<file path="src/rtl/muldiv_pkg.sv">
// Shared types and constants for the multi-cycle MULT/DIV sequencer.
// ALU opcodes match the arithmetic encoding of the shared EX-stage ALU.
package muldiv_pkg;

  localparam logic [4:0] ALU_ADD = 5'b00000;
  localparam logic [4:0] ALU_SUB = 5'b00001;

  typedef enum logic [1:0] {
    MD_MULT  = 2'b00,
    MD_MULTU = 2'b01,
    MD_DIV   = 2'b10,
    MD_DIVU  = 2'b11
  } md_op_e;

  typedef enum logic [2:0] {
    StIdle,
    StNegA,
    StNegB,
    StIter,
    StFixLo,
    StFixHi,
    StDone
  } md_state_e;

  function automatic logic md_is_div(input logic [1:0] op);
    return op[1];
  endfunction

  function automatic logic md_is_signed(input logic [1:0] op);
    return ~op[0];
  endfunction

endpackage

</file>
<file path="src/rtl/muldiv_step.sv">
// One iteration of shift-add multiply or restoring divide, given the ALU result.
// The ALU operand for the divide subtract is exported so the top can drive it.
module muldiv_step #(
  parameter int unsigned WIDTH = 32
) (
  input  logic             is_div_i,
  input  logic [WIDTH-1:0] acc_hi_i,
  input  logic [WIDTH-1:0] acc_lo_i,
  input  logic [WIDTH-1:0] opnd_i,
  input  logic [WIDTH-1:0] alu_y_i,
  output logic [WIDTH-1:0] rem_sh_o,
  output logic [WIDTH-1:0] nxt_hi_o,
  output logic [WIDTH-1:0] nxt_lo_o
);

  logic [WIDTH-1:0] rem_sh;
  logic             carry;
  logic             take;

  // Kept out of the always_comb below so the ALU feedback path stays acyclic.
  assign rem_sh   = {acc_hi_i[WIDTH-2:0], acc_lo_i[WIDTH-1]};
  assign rem_sh_o = rem_sh;

  always_comb begin
    carry    = alu_y_i < acc_hi_i;
    take     = acc_hi_i[WIDTH-1] | (rem_sh >= opnd_i);
    nxt_hi_o = acc_hi_i;
    nxt_lo_o = acc_lo_i;
    if (is_div_i) begin
      nxt_hi_o = take ? alu_y_i : rem_sh;
      nxt_lo_o = {acc_lo_i[WIDTH-2:0], take};
    end else if (acc_lo_i[0]) begin
      nxt_hi_o = {carry, alu_y_i[WIDTH-1:1]};
      nxt_lo_o = {alu_y_i[0], acc_lo_i[WIDTH-1:1]};
    end else begin
      nxt_hi_o = {1'b0, acc_hi_i[WIDTH-1:1]};
      nxt_lo_o = {acc_hi_i[0], acc_lo_i[WIDTH-1:1]};
    end
  end

endmodule

</file>
<file path="src/rtl/muldiv_seq.sv">
// MULT/MULTU/DIV/DIVU sequencer owning HI/LO; borrows the shared ALU for add/sub
// while busy. Signed ops work on magnitudes and fix up signs afterwards.
module muldiv_seq
  import muldiv_pkg::*;
#(
  parameter int unsigned WIDTH = 32,
  parameter int unsigned OPW   = 5
) (
  input  logic             clk,
  input  logic             reset,
  input  logic             start,
  input  logic [1:0]       op,
  input  logic [WIDTH-1:0] rs_val,
  input  logic [WIDTH-1:0] rt_val,
  input  logic             mthi,
  input  logic             mtlo,
  input  logic [WIDTH-1:0] wr_data,
  output logic             busy,
  output logic             done,
  output logic             dbz,
  output logic [WIDTH-1:0] hi,
  output logic [WIDTH-1:0] lo,
  output logic             alu_sel,
  output logic [WIDTH-1:0] alu_a,
  output logic [WIDTH-1:0] alu_b,
  output logic [OPW-1:0]   alu_op,
  input  logic [WIDTH-1:0] alu_y
);

  localparam int unsigned CntW    = $clog2(WIDTH);
  localparam logic [CntW-1:0] CntLast = CntW'(WIDTH - 1);

  md_state_e        state_q, state_d;
  logic             is_div_q, is_div_d;
  logic             is_signed_q, is_signed_d;
  logic             neg_a_q, neg_a_d;
  logic             neg_b_q, neg_b_d;
  logic [WIDTH-1:0] acc_hi_q, acc_hi_d;
  logic [WIDTH-1:0] acc_lo_q, acc_lo_d;
  logic [WIDTH-1:0] opnd_q, opnd_d;
  logic [CntW-1:0]  cnt_q, cnt_d;
  logic [WIDTH-1:0] hi_q, hi_d;
  logic [WIDTH-1:0] lo_q, lo_d;
  logic             dbz_q, dbz_d;
  logic             busy_q, busy_d;
  logic             done_q, done_d;
  logic             alu_sel_q, alu_sel_d;

  logic [WIDTH-1:0] rem_sh;
  logic [WIDTH-1:0] step_hi;
  logic [WIDTH-1:0] step_lo;
  logic             accept;
  logic             sign_diff;
  logic             fix_hi;
  logic [WIDTH-1:0] fixed_hi;

  muldiv_step #(
    .WIDTH(WIDTH)
  ) u_step (
    .is_div_i (is_div_q),
    .acc_hi_i (acc_hi_q),
    .acc_lo_i (acc_lo_q),
    .opnd_i   (opnd_q),
    .alu_y_i  (alu_y),
    .rem_sh_o (rem_sh),
    .nxt_hi_o (step_hi),
    .nxt_lo_o (step_lo)
  );

  // rs is held in opnd for multiply (multiplicand) and in acc_lo for divide (dividend).
  always_comb begin
    alu_a  = '0;
    alu_b  = '0;
    alu_op = OPW'(ALU_ADD);
    unique case (state_q)
      StNegA: begin
        alu_op = OPW'(ALU_SUB);
        alu_b  = is_div_q ? acc_lo_q : opnd_q;
      end
      StNegB: begin
        alu_op = OPW'(ALU_SUB);
        alu_b  = is_div_q ? opnd_q : acc_lo_q;
      end
      StIter: begin
        alu_op = is_div_q ? OPW'(ALU_SUB) : OPW'(ALU_ADD);
        alu_a  = is_div_q ? rem_sh : acc_hi_q;
        alu_b  = opnd_q;
      end
      StFixLo: begin
        alu_op = OPW'(ALU_SUB);
        alu_b  = acc_lo_q;
      end
      StFixHi: begin
        if (is_div_q) begin
          alu_op = OPW'(ALU_SUB);
          alu_b  = acc_hi_q;
        end else begin
          alu_a = ~acc_hi_q;
          alu_b = {{(WIDTH - 1){1'b0}}, acc_lo_q == '0};
        end
      end
      default: ;
    endcase
  end

  assign accept    = start && ((state_q == StIdle) || (state_q == StDone));
  assign sign_diff = neg_a_q ^ neg_b_q;
  assign fix_hi    = is_div_q ? neg_a_q : sign_diff;
  assign fixed_hi  = fix_hi ? alu_y : acc_hi_q;

  always_comb begin
    state_d     = state_q;
    is_div_d    = is_div_q;
    is_signed_d = is_signed_q;
    neg_a_d     = neg_a_q;
    neg_b_d     = neg_b_q;
    acc_hi_d    = acc_hi_q;
    acc_lo_d    = acc_lo_q;
    opnd_d      = opnd_q;
    cnt_d       = cnt_q;
    hi_d        = hi_q;
    lo_d        = lo_q;
    dbz_d       = dbz_q;
    unique case (state_q)
      StIdle, StDone: begin
        if (accept) begin
          is_div_d    = md_is_div(op);
          is_signed_d = md_is_signed(op);
          neg_a_d     = md_is_signed(op) & rs_val[WIDTH-1];
          neg_b_d     = md_is_signed(op) & rt_val[WIDTH-1];
          acc_hi_d    = '0;
          acc_lo_d    = md_is_div(op) ? rs_val : rt_val;
          opnd_d      = md_is_div(op) ? rt_val : rs_val;
          cnt_d       = '0;
          dbz_d       = 1'b0;
          if (md_is_div(op) && (rt_val == '0)) begin
            state_d = StDone;
            hi_d    = rs_val;
            lo_d    = '1;
            dbz_d   = 1'b1;
          end else begin
            state_d = md_is_signed(op) ? StNegA : StIter;
          end
        end else begin
          state_d = StIdle;
          if (mthi) hi_d = wr_data;
          if (mtlo) lo_d = wr_data;
        end
      end
      StNegA: begin
        if (neg_a_q) begin
          if (is_div_q) acc_lo_d = alu_y;
          else          opnd_d   = alu_y;
        end
        state_d = StNegB;
      end
      StNegB: begin
        if (neg_b_q) begin
          if (is_div_q) opnd_d   = alu_y;
          else          acc_lo_d = alu_y;
        end
        state_d = StIter;
      end
      StIter: begin
        acc_hi_d = step_hi;
        acc_lo_d = step_lo;
        cnt_d    = cnt_q + 1'b1;
        if (cnt_q == CntLast) begin
          if (is_signed_q) begin
            state_d = StFixLo;
          end else begin
            state_d = StDone;
            hi_d    = step_hi;
            lo_d    = step_lo;
          end
        end
      end
      StFixLo: begin
        if (sign_diff) acc_lo_d = alu_y;
        state_d = StFixHi;
      end
      StFixHi: begin
        acc_hi_d = fixed_hi;
        hi_d     = fixed_hi;
        lo_d     = acc_lo_q;
        state_d  = StDone;
      end
      default: state_d = StIdle;
    endcase
  end

  always_comb begin
    busy_d    = (state_d == StNegA) || (state_d == StNegB) || (state_d == StIter) ||
                (state_d == StFixLo) || (state_d == StFixHi);
    alu_sel_d = busy_d;
    done_d    = state_d == StDone;
  end

  always_ff @(posedge clk or posedge reset) begin
    if (reset) begin
      state_q     <= StIdle;
      is_div_q    <= 1'b0;
      is_signed_q <= 1'b0;
      neg_a_q     <= 1'b0;
      neg_b_q     <= 1'b0;
      acc_hi_q    <= '0;
      acc_lo_q    <= '0;
      opnd_q      <= '0;
      cnt_q       <= '0;
      hi_q        <= '0;
      lo_q        <= '0;
      dbz_q       <= 1'b0;
      busy_q      <= 1'b0;
      done_q      <= 1'b0;
      alu_sel_q   <= 1'b0;
    end else begin
      state_q     <= state_d;
      is_div_q    <= is_div_d;
      is_signed_q <= is_signed_d;
      neg_a_q     <= neg_a_d;
      neg_b_q     <= neg_b_d;
      acc_hi_q    <= acc_hi_d;
      acc_lo_q    <= acc_lo_d;
      opnd_q      <= opnd_d;
      cnt_q       <= cnt_d;
      hi_q        <= hi_d;
      lo_q        <= lo_d;
      dbz_q       <= dbz_d;
      busy_q      <= busy_d;
      done_q      <= done_d;
      alu_sel_q   <= alu_sel_d;
    end
  end

  assign busy    = busy_q;
  assign done    = done_q;
  assign dbz     = dbz_q;
  assign hi      = hi_q;
  assign lo      = lo_q;
  assign alu_sel = alu_sel_q;

endmodule

</file>
<file path="config.mk">
export PLATFORM = asap7
export DESIGN_NAME = muldiv_seq
export DESIGN_NICKNAME = d
export VERILOG_FILES = /design/src/rtl/muldiv_pkg.sv /design/src/rtl/muldiv_step.sv /design/src/rtl/muldiv_seq.sv
export SDC_FILE = /design/constraint.sdc
export NUM_CORES = 1
export LEC_CHECK = 0
export ABC_AREA = 1
export BUFFER_PORTS_ARGS = -buffer_cell BUFx2_ASAP7_75t_R
export CAP_MARGIN = 10
export CORE_AREA = 1 1 29.8 15.7
export CORNER = TC
export CTS_BUF_LIST = BUFx8_ASAP7_75t_R
export DETAILED_ROUTE_END_ITERATION = 8
export DIE_AREA = 0 0 30.8 16.7
export PLACE_DENSITY = 0.93
export SLEW_MARGIN = 20
export SYNTH_ARGS = -nofsm -noshare
export SYNTH_HDL_FRONTEND = slang
export SYNTH_SLANG_ARGS = --single-unit
export TNS_END_PERCENT = 30
</file>
<file path="constraint.sdc">
# times in ps, capacitances in fF
create_clock -name clk -period 1511 [get_ports clk]
set_clock_uncertainty 10 [all_clocks]
set_input_delay 151.1 -clock clk [delete_from_list [all_inputs] [get_ports clk]]
set_output_delay 151.1 -clock clk [all_outputs]
set_load 3 [all_outputs]
</file>
### Yosys cells after proc, flatten, opt, wreduce, memory -nomap -nowiden

Cells that the tools add are included.

| word-level totals | value |
|---|---|
| word-level logic and storage cells | 125 |
| flip-flop bits (word level) | 175 |
| input port bits | 135 |

| cells by class | value |
|---|---|
| eq/ne operators | 26 |
| bitwise logic cells | 6 |
| $add $sub $neg | 1 |
| mux-type cells | 52 |
| $lt $le $gt $ge | 2 |
| reduce and logical (&&, ||, !) cells | 24 |

Operators by type and width:

| cell | count |
|---|---|
| two-way mux 32 bit | 33 |
| case mux 32 bit (3 select lines) | 4 |
| case mux 32 bit (5 select lines) | 2 |
| zero test 32 bit | 2 |
| case mux 32 bit (2 select lines) | 1 |
| greater-or-equal comparator 32 bit | 1 |
| < comparator 32 bit | 1 |
| NOT 32 bit | 1 |
| inequality test 2 bit (second input constant) | 10 |
| equality test 3 bit (second input constant) | 6 |
| case mux 3 bit (6 select lines) | 1 |
| equality test 3 x 2 -> 1 bit (second input constant) | 4 |
| case mux 5 bit (2 select lines) | 1 |
| AND reduction 5 bit | 2 |
| two-way mux 3 bit | 3 |
| inequality test 3 bit (second input constant) | 3 |
| AND reduction 7 bit | 1 |
| equality test 3 x 1 -> 1 bit (second input constant) | 2 |
| AND reduction 2 bit | 3 |
| AND reduction 6 bit | 1 |
| nonzero test 3 bit | 2 |
| adder 5 x 1 -> 5 bit (second input constant) | 1 |
| equality test 5 bit (second input constant) | 1 |
| logical OR 1 bit | 5 |
| other kinds (14) | 20 |

### Longest topological paths before layout

Gate-level depths: netlist (run 1).

| depth | value |
|---|---|
| depth in word-level cells | 10 |
| mapped depth | 14 |
| depth with buffers taken out | 12 |

### Cells and area by module

From an unflattened synthesis (run 1), not the netlist that was laid out.

| unflattened totals | value |
|---|---|
| cells, all modules | 2369 |
| area, all modules | 263.067 um^2 |

By module, submodules not included:

| module | instances | seq. area each (um^2) | area an instance (um^2) | cells each |
|---|---|---|---|---|
| muldiv_seq | 1 | 66.339 | 207.196 | 1781 |
| muldiv_step | 1 | 0.000 | 55.871 | 588 |

### Least setup slack after synthesis (run 1)

Ideal clock, no wire load.

| timing | value |
|---|---|
| kind | reg2out |
| from | register state_q[1] |
| to | output port alu_b[26] |
| setup slack | 1055.2 ps |
| cell stages (with the launch flop) | 9 |
| arrival time | 294.7 ps |
| path buffers | 1 |
| data required time | 1349.9 ps |
| path through | DFFASRHQNx1 INVx2 NAND2x1 NOR2x1 AND2x2 OR3x1 BUFx2 AO32x1 AO21x1 |

| on the way | value |
|---|---|
| word-level cells in the longest chain between the ends | 2 |

Ends and longest elaborated chain:

| what | RTL line | text |
|---|---|---|
| from (decl) | muldiv_seq.sv:33 | `md_state_e state_q, state_d;` |
| from (signal assigned) | muldiv_seq.sv:201 | `state_q <= StIdle;` |
| from (signal assigned) | muldiv_seq.sv:217 | `state_q <= state_d;` |
| equality test 3 bit (tied with other cells) | muldiv_seq.sv:75 | `unique case (state_q)` |
| case mux 32 bit (5 select lines) (*) | muldiv_seq.sv:75 |  |
| to (decl) | muldiv_seq.sv:25 | `output logic [WIDTH-1:0] alu_b,` |

Every way passes the cells marked *; elsewhere a longest branch is shown, timed or not.

### Worst setup path after layout (run 1)

| timing | value |
|---|---|
| from | register state_q[1] |
| to | register lo_q[21] (netlist: lo[21]) |

| on the way | value |
|---|---|
| word-level cells in the longest chain between the ends | 5 |

Ends and longest elaborated chain:

| what | RTL line | text |
|---|---|---|
| equality test 3 bit / zero test 3 bit (equally long branches) | muldiv_seq.sv:106, muldiv_seq.sv:124 |  |
| logical OR 1 bit | muldiv_seq.sv:106 | `assign accept = start && ((state_q == StIdle) \|\| (state_q == StDone));` |
| logical AND 1 bit | muldiv_seq.sv:106 |  |
| inequality test 3 bit (no source line) / two-way mux 32 bit (equally long branches) | -- |  |
| AND reduction 5 bit (no source line) / case mux 32 bit (3 select lines) (equally long branches) | -- |  |
| to (signal assigned) | muldiv_seq.sv:227 | `lo_q <= lo_d;` |
| to (decl) | muldiv_seq.sv:43 | `logic [WIDTH-1:0] lo_q, lo_d;` |

Several ways; a longest one is shown, not always the timed one.
A chain may end at the register's enable or synchronous reset.

==> results of run 1 <==
==> where the power goes <==
part / switching, uW / total (uW) / internal [uW]
registers: 79.4 / 319 / 240
clock network: 58.7 / 102 / 43.5
logic: 663 / 1100 / 437
==> per-stage QoR <==
stage,power (uW),instance area [um2],util,worst slack (ps),hold slack (ps)
global route,1561,273.2,0.6522,742.5,49.23
detailed placement,1390,266.8,0.6371,742.1,47.57
global placement,1370,266.8,0.6371,756.1,46.66
finish,1522,273.2,0.6522,758.3,47.16
floorplan,1223,254.3,-,872.5,44.75
CTS,1492,271.4,0.6480,758.2,46.99
==> registers in the layout (all words and copies together) (netlist names) <==
register / cells
neg_b_q: 1
lo: 32
alu_sel: 1
cnt_q: 5
dbz: 1
opnd_q: 32
hi: 32
state_q: 3
done: 1
acc_lo_q: 32
is_signed_q: 1
neg_a_q: 1
is_div_q: 1
acc_hi_q: 32
==> cell type report <==
cell class	count	area, um2	area share
tie	179	7.829	0.02866
tap	136	3.966	0.01452
multi-input combinational	1471	155.3	0.5683
clock inverter	15	1.618	0.005924
timing repair buffer	293	23.20	0.08491
inverter	267	12.00	0.04392
clock buffer	17	2.974	0.01089
sequential	175	66.34	0.2428
==> placed cells by master (no fill, tap or decap), types with 41 or more instances in the layout <==
master | synthesis | layout
AOI21x1 | 146 | 146
AND2x2 | 113 | 113
OAI21x1 | 58 | 58
INVx1 | 253 | 250
AO32x1 | 65 | 65
NOR2x1 | 198 | 198
AO21x1 | 202 | 202
BUFx2 | 140 | 267
NAND2x1 | 197 | 197
DFFASRHQNx1 | 175 | 175
TIEHIx1 | 1 | 175
OA211x2 | 41 | 41
OA21x2 | 210 | 210
==> how the worst max path moves through the flow <==
stage	to	startpoint	slack (ps)	depth (start not counted)
2_1_floorplan	acc_hi_q[0]$_DFFE_PP0P_	reset	873	1
3_3_place_gp	lo[21]$_DFFE_PP0P_	op[1]	756	12
3_5_place_dp	lo[21]$_DFFE_PP0P_	op[1]	742	12
4_1_cts	alu_b[15]	state_q[0]$_DFF_PP0_	758	7
5_1_grt	lo[20]$_DFFE_PP0P_	state_q[1]$_DFF_PP0_	743	13
6_report	lo[21]$_DFFE_PP0P_	state_q[1]$_DFF_PP0_	758	13
==> cell families (layout without fill, tap and decap cells) <==
logic type      after synthesis  count (layout)  share of synthesized area
compound gates              822             822                     0.3679
simple gates                594             594                     0.2267
buf+inv                     436             592                     0.1010
flops                       175             175                     0.2690
xor+xnor                     46              46                    0.03015
fa+ha+maj                     9               9                   0.004789
other cells                   2             179                  0.0003548
==> routing by layer <==
metal / vias up / part of all wire / global-route usage
M5: 12 / 0.040 / 0.03888
M2: 11380 / 0.28 / 0.3870
M7: - / 0 / 0
M4: 349 / 0.23 / 0.08589
M6: 0 / 0.0016 / 0
M1: 7504 / - / -
M3: 2733 / 0.45 / 0.3177
==> worst reg2reg max path, delay by kind of cell, from the launching register on <==
kind	cells	stage delay (ps)
buffers and inverters	4	294
and+or+nand+nor	7	269
DFF	1	84
AOI/OAI and AO/OA	2	78
==> flow_summary_export.csv, run 1 <==
group,metric,value,unit
min_path,min_path_type,"reg -> reg",
worst_setup_path,r2r_slack,758,ps
clock_network,cts_made_buffers,17,
logic_synthesis,ys_warn_count,1,
logic_synthesis,synthTopCellsByCount,"253 x INVx1, 210 x OA21x2, 202 x AO21x1",
finish,antenna_cells,0,
clock_network,cts_tree,"built",
global_route,grt_max_degree,152,
worst_setup_path,worstSetupPathType,"reg -> reg",
finish,layout-area-overhead-vs-synth,10.78,%
clock_network,post_cts_resized,0,
die,boundaryPins,272,
global_route,first_global_vias,19070,
routing,wl_m2,2090,um
sta,finalMaxSlewViolations,0,
placement,post-dp-hpwl,5298,um
global_route,grt_usage,0.1686,
routing,drt_iter0_markers,703,
finish,final_nets,2539,
sta,hold_violations,0,
logic_synthesis,synth.top_cells.by_area,"DFFASRHQNx1 27%, OA21x2 8.7%, AO21x1 7.2%, NOR2x1 7.0%, NAND2x1 7.0%",
sta,worst_pin_slew,258.3,ps
clock_network,cts-root-buf,"BUFx8",
clock_network,clk_latency,69,ps
logic_synthesis,synthArstFlopShare,1.000,
run_status,outcome,"finished, final reports clean",
finish,layout-drive-gt1-share,0.3165,
routing,avgViaCountPerCell,8.608,
global_route,gr-total-overflow,0,
die,fp.dieW,30.80,um
worst_setup_path,r2r-start,"state_q[1]$_DFF_PP0_",
worst_setup_path,cp_slowest_cell,"NOR2x2",
worst_setup_path,cp-end-kind,"flop",
worst_setup_path,critPathMaxStageDelay,96,ps
sta,fin_crit,752.7,ps
clock_network,path_clk_slew,20,ps
logic_synthesis,yosysMostFrequentCell,"INVx1",
sta,setup_tns,0,ps
logic_synthesis,synth_cell_type_count,41,
sta,rsz0062_at_grt,"false",
min_path,hold_path_depth,1,
worst_setup_path,crit_buf_inv,4,
die,coreArea,418.9,um2
clock_network,cts.sinks,175,
logic_synthesis,synth_ff_type,"DFFASRHQNx1",
sta,setup_viol,0,
die,die_area,514.4,um2
logic_synthesis,ys_seq_area_frac,0.2690,
placement,placed_cells,2515,
routing,ant_nets,0,
sta,fmax,1329,MHz
die,die_y,16.70,um
min_path,min_to,"lo[0]$_DFFE_PP0P_",
pwr,cellLeakagePower,0.1944,uW
sta,post-route-period-util,0.4981,
die,initial_core_util,0.5887,
worst_setup_path,required,1550,ps
logic_synthesis,syn-cell-area,246.6,um2
min_path,worstHoldStart,"lo[0]$_DFFE_PP0P_",
worst_setup_path,crit_path_start_kind,"flop",
placement,port_buffers,267,
clock_network,cts_post_setup_buffers_inserted,0,
routing,detail_route.drc_violations,0,
routing,first_pass_iters,4,
finish,fillCellCount,2037,
logic_synthesis,ys_ff_latch,175,
worst_setup_path,r2r_end,"lo[21]$_DFFE_PP0P_",
logic_synthesis,yosys.area.top_type,"DFFASRHQNx1",
clock_network,post_cts_hold_buffer_count,0,
routing,wl_m3,3333,um
placement,place_congestion,0.6249,
routing,wl_per_cell,2.903,um
sta,maxSlewHeadroom,0.1928,
routing,vias,21980,
worst_setup_path,crit_family,"buffers and inverters",
logic_synthesis,netlist_instances,2084,
pwr,vdd_drop_max,0.002209,V
worst_setup_path,crit_fanout,41,
logic_synthesis,yosysTopAreaCellShare,0.2690,
job,cap_violations,0,
die,num_rows,54,
global_route,grt_pass1_wl,10920,um
logic_synthesis,syn_avg_cell_area,0.1183,um2
routing,drt_wl_total,7411,um
worst_setup_path,arrival,791,ps
worst_setup_path,path_cells,"INVx2, NAND2x1, NAND2x2, NOR2x2, NAND2x2, BUFx3, INVx2, OAI21x1, NAND3x2, NOR2x2, BUFx3, NOR2x1, AOI21x1",
worst_setup_path,r2r_cells,13,
clock_network,htreeDepth,4,
routing,wl_m4,1680,um
clock_network,clockBufferDepth,2,
finish,instances_no_fill,2553,
pwr,power.density,5570,nW/um2
(Power assumes the default switching activity.)
==> run 2, diff against run 1 <==
--- a/config.mk
+++ b/config.mk
@@ -8,12 +8,12 @@
 export ABC_AREA = 1
 export BUFFER_PORTS_ARGS = -buffer_cell BUFx2_ASAP7_75t_R
 export CAP_MARGIN = 10
-export CORE_AREA = 1 1 29.8 15.7
+export CORE_AREA = 1 1 31.4 16.5
 export CORNER = TC
 export CTS_BUF_LIST = BUFx8_ASAP7_75t_R
 export DETAILED_ROUTE_END_ITERATION = 8
-export DIE_AREA = 0 0 30.8 16.7
-export PLACE_DENSITY = 0.93
+export DIE_AREA = 0 0 32.4 17.5
+export PLACE_DENSITY = 0.88
 export SLEW_MARGIN = 20
 export SYNTH_ARGS = -nofsm -noshare
 export SYNTH_HDL_FRONTEND = slang
==> constraint.sdc (replaced) <==
# times in ps, capacitances in fF
create_clock -name clk -period 600 [get_ports clk]
set_clock_uncertainty 10 [all_clocks]
set_input_delay 60 -clock clk [delete_from_list [all_inputs] [get_ports clk]]
set_output_delay 60 -clock clk [all_outputs]
set_load 3 [all_outputs]
==> run 2 against run 1 <==
Net effect: the run now ends with slew limit unresolved; clock power is 140% higher; die area is 10% higher; setup slack worse by 720 ps; count of clock-buffer cells in the layout is 3 higher; critical path depth is 7 lower; power grew to 2.5 times the previous value.
==> flow_summary_export.csv, run 2 (same netlist as run 1, synthesis figures left out) <==
group,metric,value,unit
die,num_rows,57,
clock_network,cts_post_setup_buffers_inserted,0,
finish,antenna_cells,0,
clock_network,clockBufferDepth,2,
clock_network,cts-root-buf,"BUFx8",
worst_setup_path,crit_path_start_kind,"flop",
clock_network,clk_latency,69,ps
worst_setup_path,crit_fanout,28,
routing,wl_m4,1653,um
worst_setup_path,worstSetupPathType,"reg -> out",
run_status,outcome,"complete, but fails checks",
clock_network,htreeDepth,4,
sta,finalMaxSlewViolations,24,
sta,worst_pin_slew,329.5,ps
die,initial_core_util,0.5280,
die,boundaryPins,272,
pwr,p_comb_frac,0.726,
sta,holdWs,13.18,ps
routing,vias,21990,
sta,setup_tns,0,ps
sta,fin_crit,561.2,ps
pwr,internal-power,1828,uW
routing,avgViaCountPerCell,8.569,
worst_setup_path,critPathMaxStageDelay,101,ps
finish,final_cell_mix,"269 x BUFx2, 252 x INVx1, 210 x OA21x2",
sta,hold_violations,0,
pwr,clock_power_share,0.064,
routing,wl_m3,3255,um
global_route,grt_pass1_wl,11040,um
placement,port_buffers,267,
sta,fmax,1782,MHz
worst_setup_path,path_cells,"INVx3, AND2x2, OR3x1, AO32x1, AO21x1, BUFx2",
die,coreArea,467.1,um2
worst_setup_path,crit_buf_inv,2,
routing,drt_iter0_markers,665,
placement,post-dp-hpwl,5467,um
clock_network,cts_made_buffers,17,
worst_setup_path,crit_family,"simple AND/OR/NAND/NOR gates",
global_route,grt_max_degree,146,
sta,maxSlewHeadroom,-0.02982,
global_route,grt_usage,0.1576,
clock_network,cts.sinks,175,
finish,layout-area-overhead-vs-synth,11.20,%
pwr,p_sw,2009,uW
min_path,min_path_type,"in -> reg",
die,fp.dieW,32.40,um
run_status,violations,"slew limit",
clock_network,cts_tree,"built",
routing,detail_route.drc_violations,0,
worst_setup_path,required,530,ps
job,cap_violations,0,
worst_setup_path,arrival,491,ps
pwr,cellLeakagePower,0.1964,uW
pwr,power.density,13990,nW/um2
routing,wl_m2,2310,um
finish,layout-drive-gt1-share,0.3174,
global_route,gr-total-overflow,0,
pwr,sequentialPowerShare,0.210,
pwr,total_power,3837,uW
sta,post-route-period-util,0.9353,
routing,first_pass_iters,4,
clock_network,post_cts_resized,0,
finish,final_common_cell,"BUFx2",
routing,ant_nets,0,
placement,place_congestion,0.6416,
clock_network,post_cts_hold_buffer_count,0,
routing,drt_wl_total,7579,um
die,die_y,17.50,um
worst_setup_path,cp-end-kind,"output port",
routing,top_layer_used,"M7",
sta,rsz0062_at_grt,"false",
clock_network,path_clk_slew,18,ps
worst_setup_path,cp_slowest_cell,"OR3x1",
finish,final_nets,2548,
sta,setup_viol,0,
finish,fillCellCount,2345,
pwr,vdd_drop_max,0.008764,V
routing,wl_per_cell,2.954,um
die,die_area,567.0,um2
global_route,first_global_vias,19090,
pwr,switching_share,0.5236,
run 2: final timing paths:
check                                     start                       end  cells after the start  slack [ps]
max                        is_div_q$_DFFE_PP0P_                 alu_b[15]                      6          39
min                                  rt_val[31]       neg_b_q$_DFFE_PP0P_                      2          13
max reg2reg                state_q[0]$_DFF_PP0_  acc_lo_q[14]$_DFFE_PP0P_                      8         108
min reg2reg                   lo[0]$_DFFE_PP0P_         lo[0]$_DFFE_PP0P_                      1          46
max in group asynchronous                 reset  acc_lo_q[18]$_DFFE_PP0P_                      6         411
min in group asynchronous                 reset         hi[2]$_DFFE_PP0P_                      4          18
run 2: area by class of cell:
class / instances / area (um2) / share of cell area
clock buffers: 20 / 3.499 / 0.01276
clock inverters: 9 / 0.5686 / 0.002074
inverters: 267 / 12.00 / 0.04376
multi-input cells: 1471 / 155.3 / 0.5662
flip-flops and latches: 175 / 66.34 / 0.2419
well taps: 143 / 4.170 / 0.01521
tie cells: 179 / 7.829 / 0.02855
repair buffers: 302 / 24.54 / 0.08949
run 2: power by group through the flow:
stage	combinational (uW)	clock, uW	sequential (uW)
2_1_floorplan	2330	0	747
5_1_grt	2870	256	816
4_1_cts	2730	245	802
3_3_place_gp	2670	0	806
3_5_place_dp	2720	0	810
6_report	2780	246	807
run 2: layer usage:
metal	vias to the layer above	track usage
M7	-	0
M6	2	0.002186
M5	8	0.04024
M4	394	0.08291
M3	2683	0.2809
M2	11380	0.3747
M1	7519	-
run 2: worst reg2reg max path: cells and delay by family, from the launching register on:
kind / cells / stage delay (ps)
buffers and inverters: 3 / 153
and+or+nand+nor: 3 / 142
AOI/OAI and AO/OA: 2 / 89
DFF: 1 / 78
run 2: stage by stage:
| step | util | worst slack [ps] | area, um2 | instances |
|---|---|---|---|---|
| finish | 0.5871 | 38.79 | 274.2 | 2566 |
| global route | 0.5871 | 34.81 | 274.2 | 2566 |
| CTS | 0.5830 | 54.90 | 272.3 | 2559 |
| detailed placement | 0.5743 | 123.6 | 268.2 | 2530 |
| global placement | 0.5743 | 134.4 | 268.2 | 2530 |
| floorplan | - | 52.60 | 254.3 | 2261 |
==> run 3, diff against run 2 <==
--- a/config.mk
+++ b/config.mk
@@ -5,16 +5,14 @@
 export SDC_FILE = /design/constraint.sdc
 export NUM_CORES = 1
 export LEC_CHECK = 0
-export ABC_AREA = 1
 export BUFFER_PORTS_ARGS = -buffer_cell BUFx2_ASAP7_75t_R
 export CAP_MARGIN = 10
-export CORE_AREA = 1 1 31.4 16.5
+export CORE_AREA = 1 1 30.9 16.2
 export CORNER = TC
 export CTS_BUF_LIST = BUFx8_ASAP7_75t_R
 export DETAILED_ROUTE_END_ITERATION = 8
-export DIE_AREA = 0 0 32.4 17.5
-export PLACE_DENSITY = 0.88
-export SLEW_MARGIN = 20
+export DIE_AREA = 0 0 31.9 17.2
+export PLACE_DENSITY = 0.89
 export SYNTH_ARGS = -nofsm -noshare
 export SYNTH_HDL_FRONTEND = slang
 export SYNTH_SLANG_ARGS = --single-unit
==> run 3 against run 2 <==
Net effect: the flow still finishes with violations (slew limit); critical endpoint unchanged; combinational power up 3%; clock power rose by 4%; critical path depth is 1 lower; count of clock-buffer cells in the layout shrank 3; utilization is 0.38 points lower.
==> flow_summary_export.csv, run 3 <==
group,metric,value,unit
run_status,violations,"slew limit",
sta,hold_violations,0,
routing,first_pass_iters,6,
clock_network,cts.sinks,175,
clock_network,path_clk_slew,20,ps
global_route,grt_pass1_wl,11330,um
placement,place_congestion,0.6410,
placement,dpl_cell_area,258.3,um2
finish,instances_no_fill,2368,
sta,fin_crit,582.2,ps
sta,setup_viol,0,
clock_network,cts-root-buf,"BUFx8",
logic_synthesis,netlist_instances,1918,
logic_synthesis,ys_ff_latch,175,
clock_network,clk_latency,70,ps
global_route,gr-total-overflow,0,
finish,layout-drive-gt1-share,0.4544,
worst_setup_path,cp-end-kind,"output port",
logic_synthesis,synth_ff_type,"DFFASRHQNx1",
placement,pre_cts_ws,79.03,ps
pwr,vdd_drop_max,0.008506,V
worst_setup_path,worstSetupPathType,"reg -> out",
min_path,min_path_type,"in -> async",
sta,finalMaxSlewViolations,12,
routing,drt_iter0_markers,892,
routing,avgViaCountPerCell,9.380,
finish,final_common_cell,"BUFx2",
routing,ant_nets,0,
logic_synthesis,synth_cell_type_count,41,
routing,wl_per_cell,3.344,um
sta,worst_slack,17.85,ps
placement,port_buffers,267,
clock_network,clockBufferDepth,2,
logic_synthesis,synthArstFlopShare,1.000,
routing,wl_m3,3378,um
finish,antenna_cells,0,
clock_network,htreeDepth,4,
finish,layout-area-overhead-vs-synth,10.33,%
job,cap_violations,0,
placement,placed_cells,2335,
routing,detail_route.drc_violations,0,
global_route,grt_usage,0.1672,
pwr,power.density,15220,nW/um2
worst_setup_path,arrival,512,ps
logic_synthesis,syn-cell-area,238.7,um2
routing,wl_m4,1945,um
logic_synthesis,ys_warn_count,1,
worst_setup_path,crit_path_start_kind,"flop",
finish,final_nets,2349,
die,fp.dieW,31.90,um
sta,maxSlewHeadroom,-0.01315,
global_route,grt_max_degree,112,
logic_synthesis,synthTopCellsByCount,"208 x OA21x2, 186 x BUFx2, 182 x INVx1",
sta,worst_pin_slew,324.2,ps
logic_synthesis,ys_seq_area_frac,0.2779,
die,die_y,17.20,um
routing,drt_wl_total,7918,um
logic_synthesis,syn_avg_cell_area,0.1245,um2
finish,design_area,263.4,um2
die,num_rows,56,
run_status,outcome,"complete, but fails checks",
logic_synthesis,yosysTopAreaCellShare,0.2779,
pwr,total_power,4008,uW
worst_setup_path,crit_fanout,36,
die,initial_core_util,0.5287,
routing,wl_m2,2146,um
logic_synthesis,yosys.area.top_type,"DFFASRHQNx1",
logic_synthesis,synth.top_cells.by_area,"DFFASRHQNx1 28%, OA21x2 8.9%, AO21x1 6.5%, BUFx2 5.7%, OA211x2 5.5%",
sta,rsz0062_at_grt,"false",
placement,post-dp-hpwl,5624,um
logic_synthesis,yosysMostFrequentCell,"OA21x2",
die,boundaryPins,272,
sta,setup_tns,0,ps
finish,final_cell_mix,"268 x BUFx2, 208 x OA21x2, 180 x INVx1",
sta,fmax,1718,MHz
die,coreArea,451.5,um2
clock_network,cts_tree,"built",
clock_network,cts_made_buffers,17,
clock_network,cts_post_setup_buffers_inserted,0,
die,die_area,548.7,um2
routing,vias,22210,
sta,post-route-period-util,0.9703,
global_route,first_global_vias,19020,
pwr,cellLeakagePower,0.1867,uW
worst_setup_path,required,530,ps
==> run 3: worst paths after layout <==
kind | cells past startpoint | start | end | slack (ps)
setup / recovery | 5 | is_div_q$_DFFE_PP0P_ | alu_b[15] | 18
hold / removal | 3 | reset | acc_hi_q[15]$_DFFE_PP0P_ | 5
setup reg to reg | 10 | acc_hi_q[28]$_DFFE_PP0P_ | hi[10]$_DFFE_PP0P_ | 62
hold reg to reg | 1 | dbz$_DFFE_PP0P_ | dbz$_DFFE_PP0P_ | 47
max in group asynchronous | 4 | reset | dbz$_DFFE_PP0P_ | 382
min in group clk | 3 | op[0] | neg_a_q$_DFFE_PP0P_ | 12
==> run 3: logic make-up after synthesis <==
| family | after synthesis | share of synthesized area |
|---|---|---|
| other | 2 | 0.0003665 |
| adders and majority gates | 8 | 0.004398 |
| xor gates and xnor gates | 30 | 0.02016 |
| AOI/OAI and AO/OA | 756 | 0.3871 |
| buffers and inverters | 379 | 0.09663 |
| DFF | 175 | 0.2779 |
| and+or+nand+nor | 568 | 0.2135 |
==> run 3: worst max-delay path: stages, from the launching register on <==
cell         delay [ps]
DFFASRHQNx1         103
INVx3                65
NAND2x1             150
OA222x2              79
INVx1                10
BUFx2                24
==> run 3: area by class of cell <==
type	count	area, um2
sequential	175	66.34
clock buffer	17	2.974
clock inverter	15	1.997
tie	179	7.829
multi-input combinational	1362	149.2
timing repair buffer	297	22.86
fill	2269	188.1
tap	141	4.112
inverter	182	8.048
==> run 3: power by group <==
part           internal, uW  total [uW]  switching [uW]
registers               631         903             272
logic                  1380        2850            1470
clock network           109         257             148
==> run 3: metrics by stage <==
step	hold slack (ps)	utilization
CTS	4.570	0.5831
global route	9.763	0.5833
finish	5.110	0.5833
detailed placement	47.17	0.5721
global placement	46.79	0.5721
floorplan	44.88	-
==> run 3: repair_timing <==
action | CTS | global route
endpoints found under the hold margin | 0 | 5
hold buffers | 0 | 1
gates resized for setup | 0 | 2
setup endpoints to repair | 0 | 32
==> run 3: per-layer routing <==
layer,vias to the layer above,part of all wire,global-route usage
M2,11340,0.27,0.3888
M3,3104,0.43,0.2972
M6,4,0.0038,0.003515
M7,-,0.0018,0.002976
M1,7285,-,-
M4,458,0.25,0.09140
M5,26,0.051,0.04888
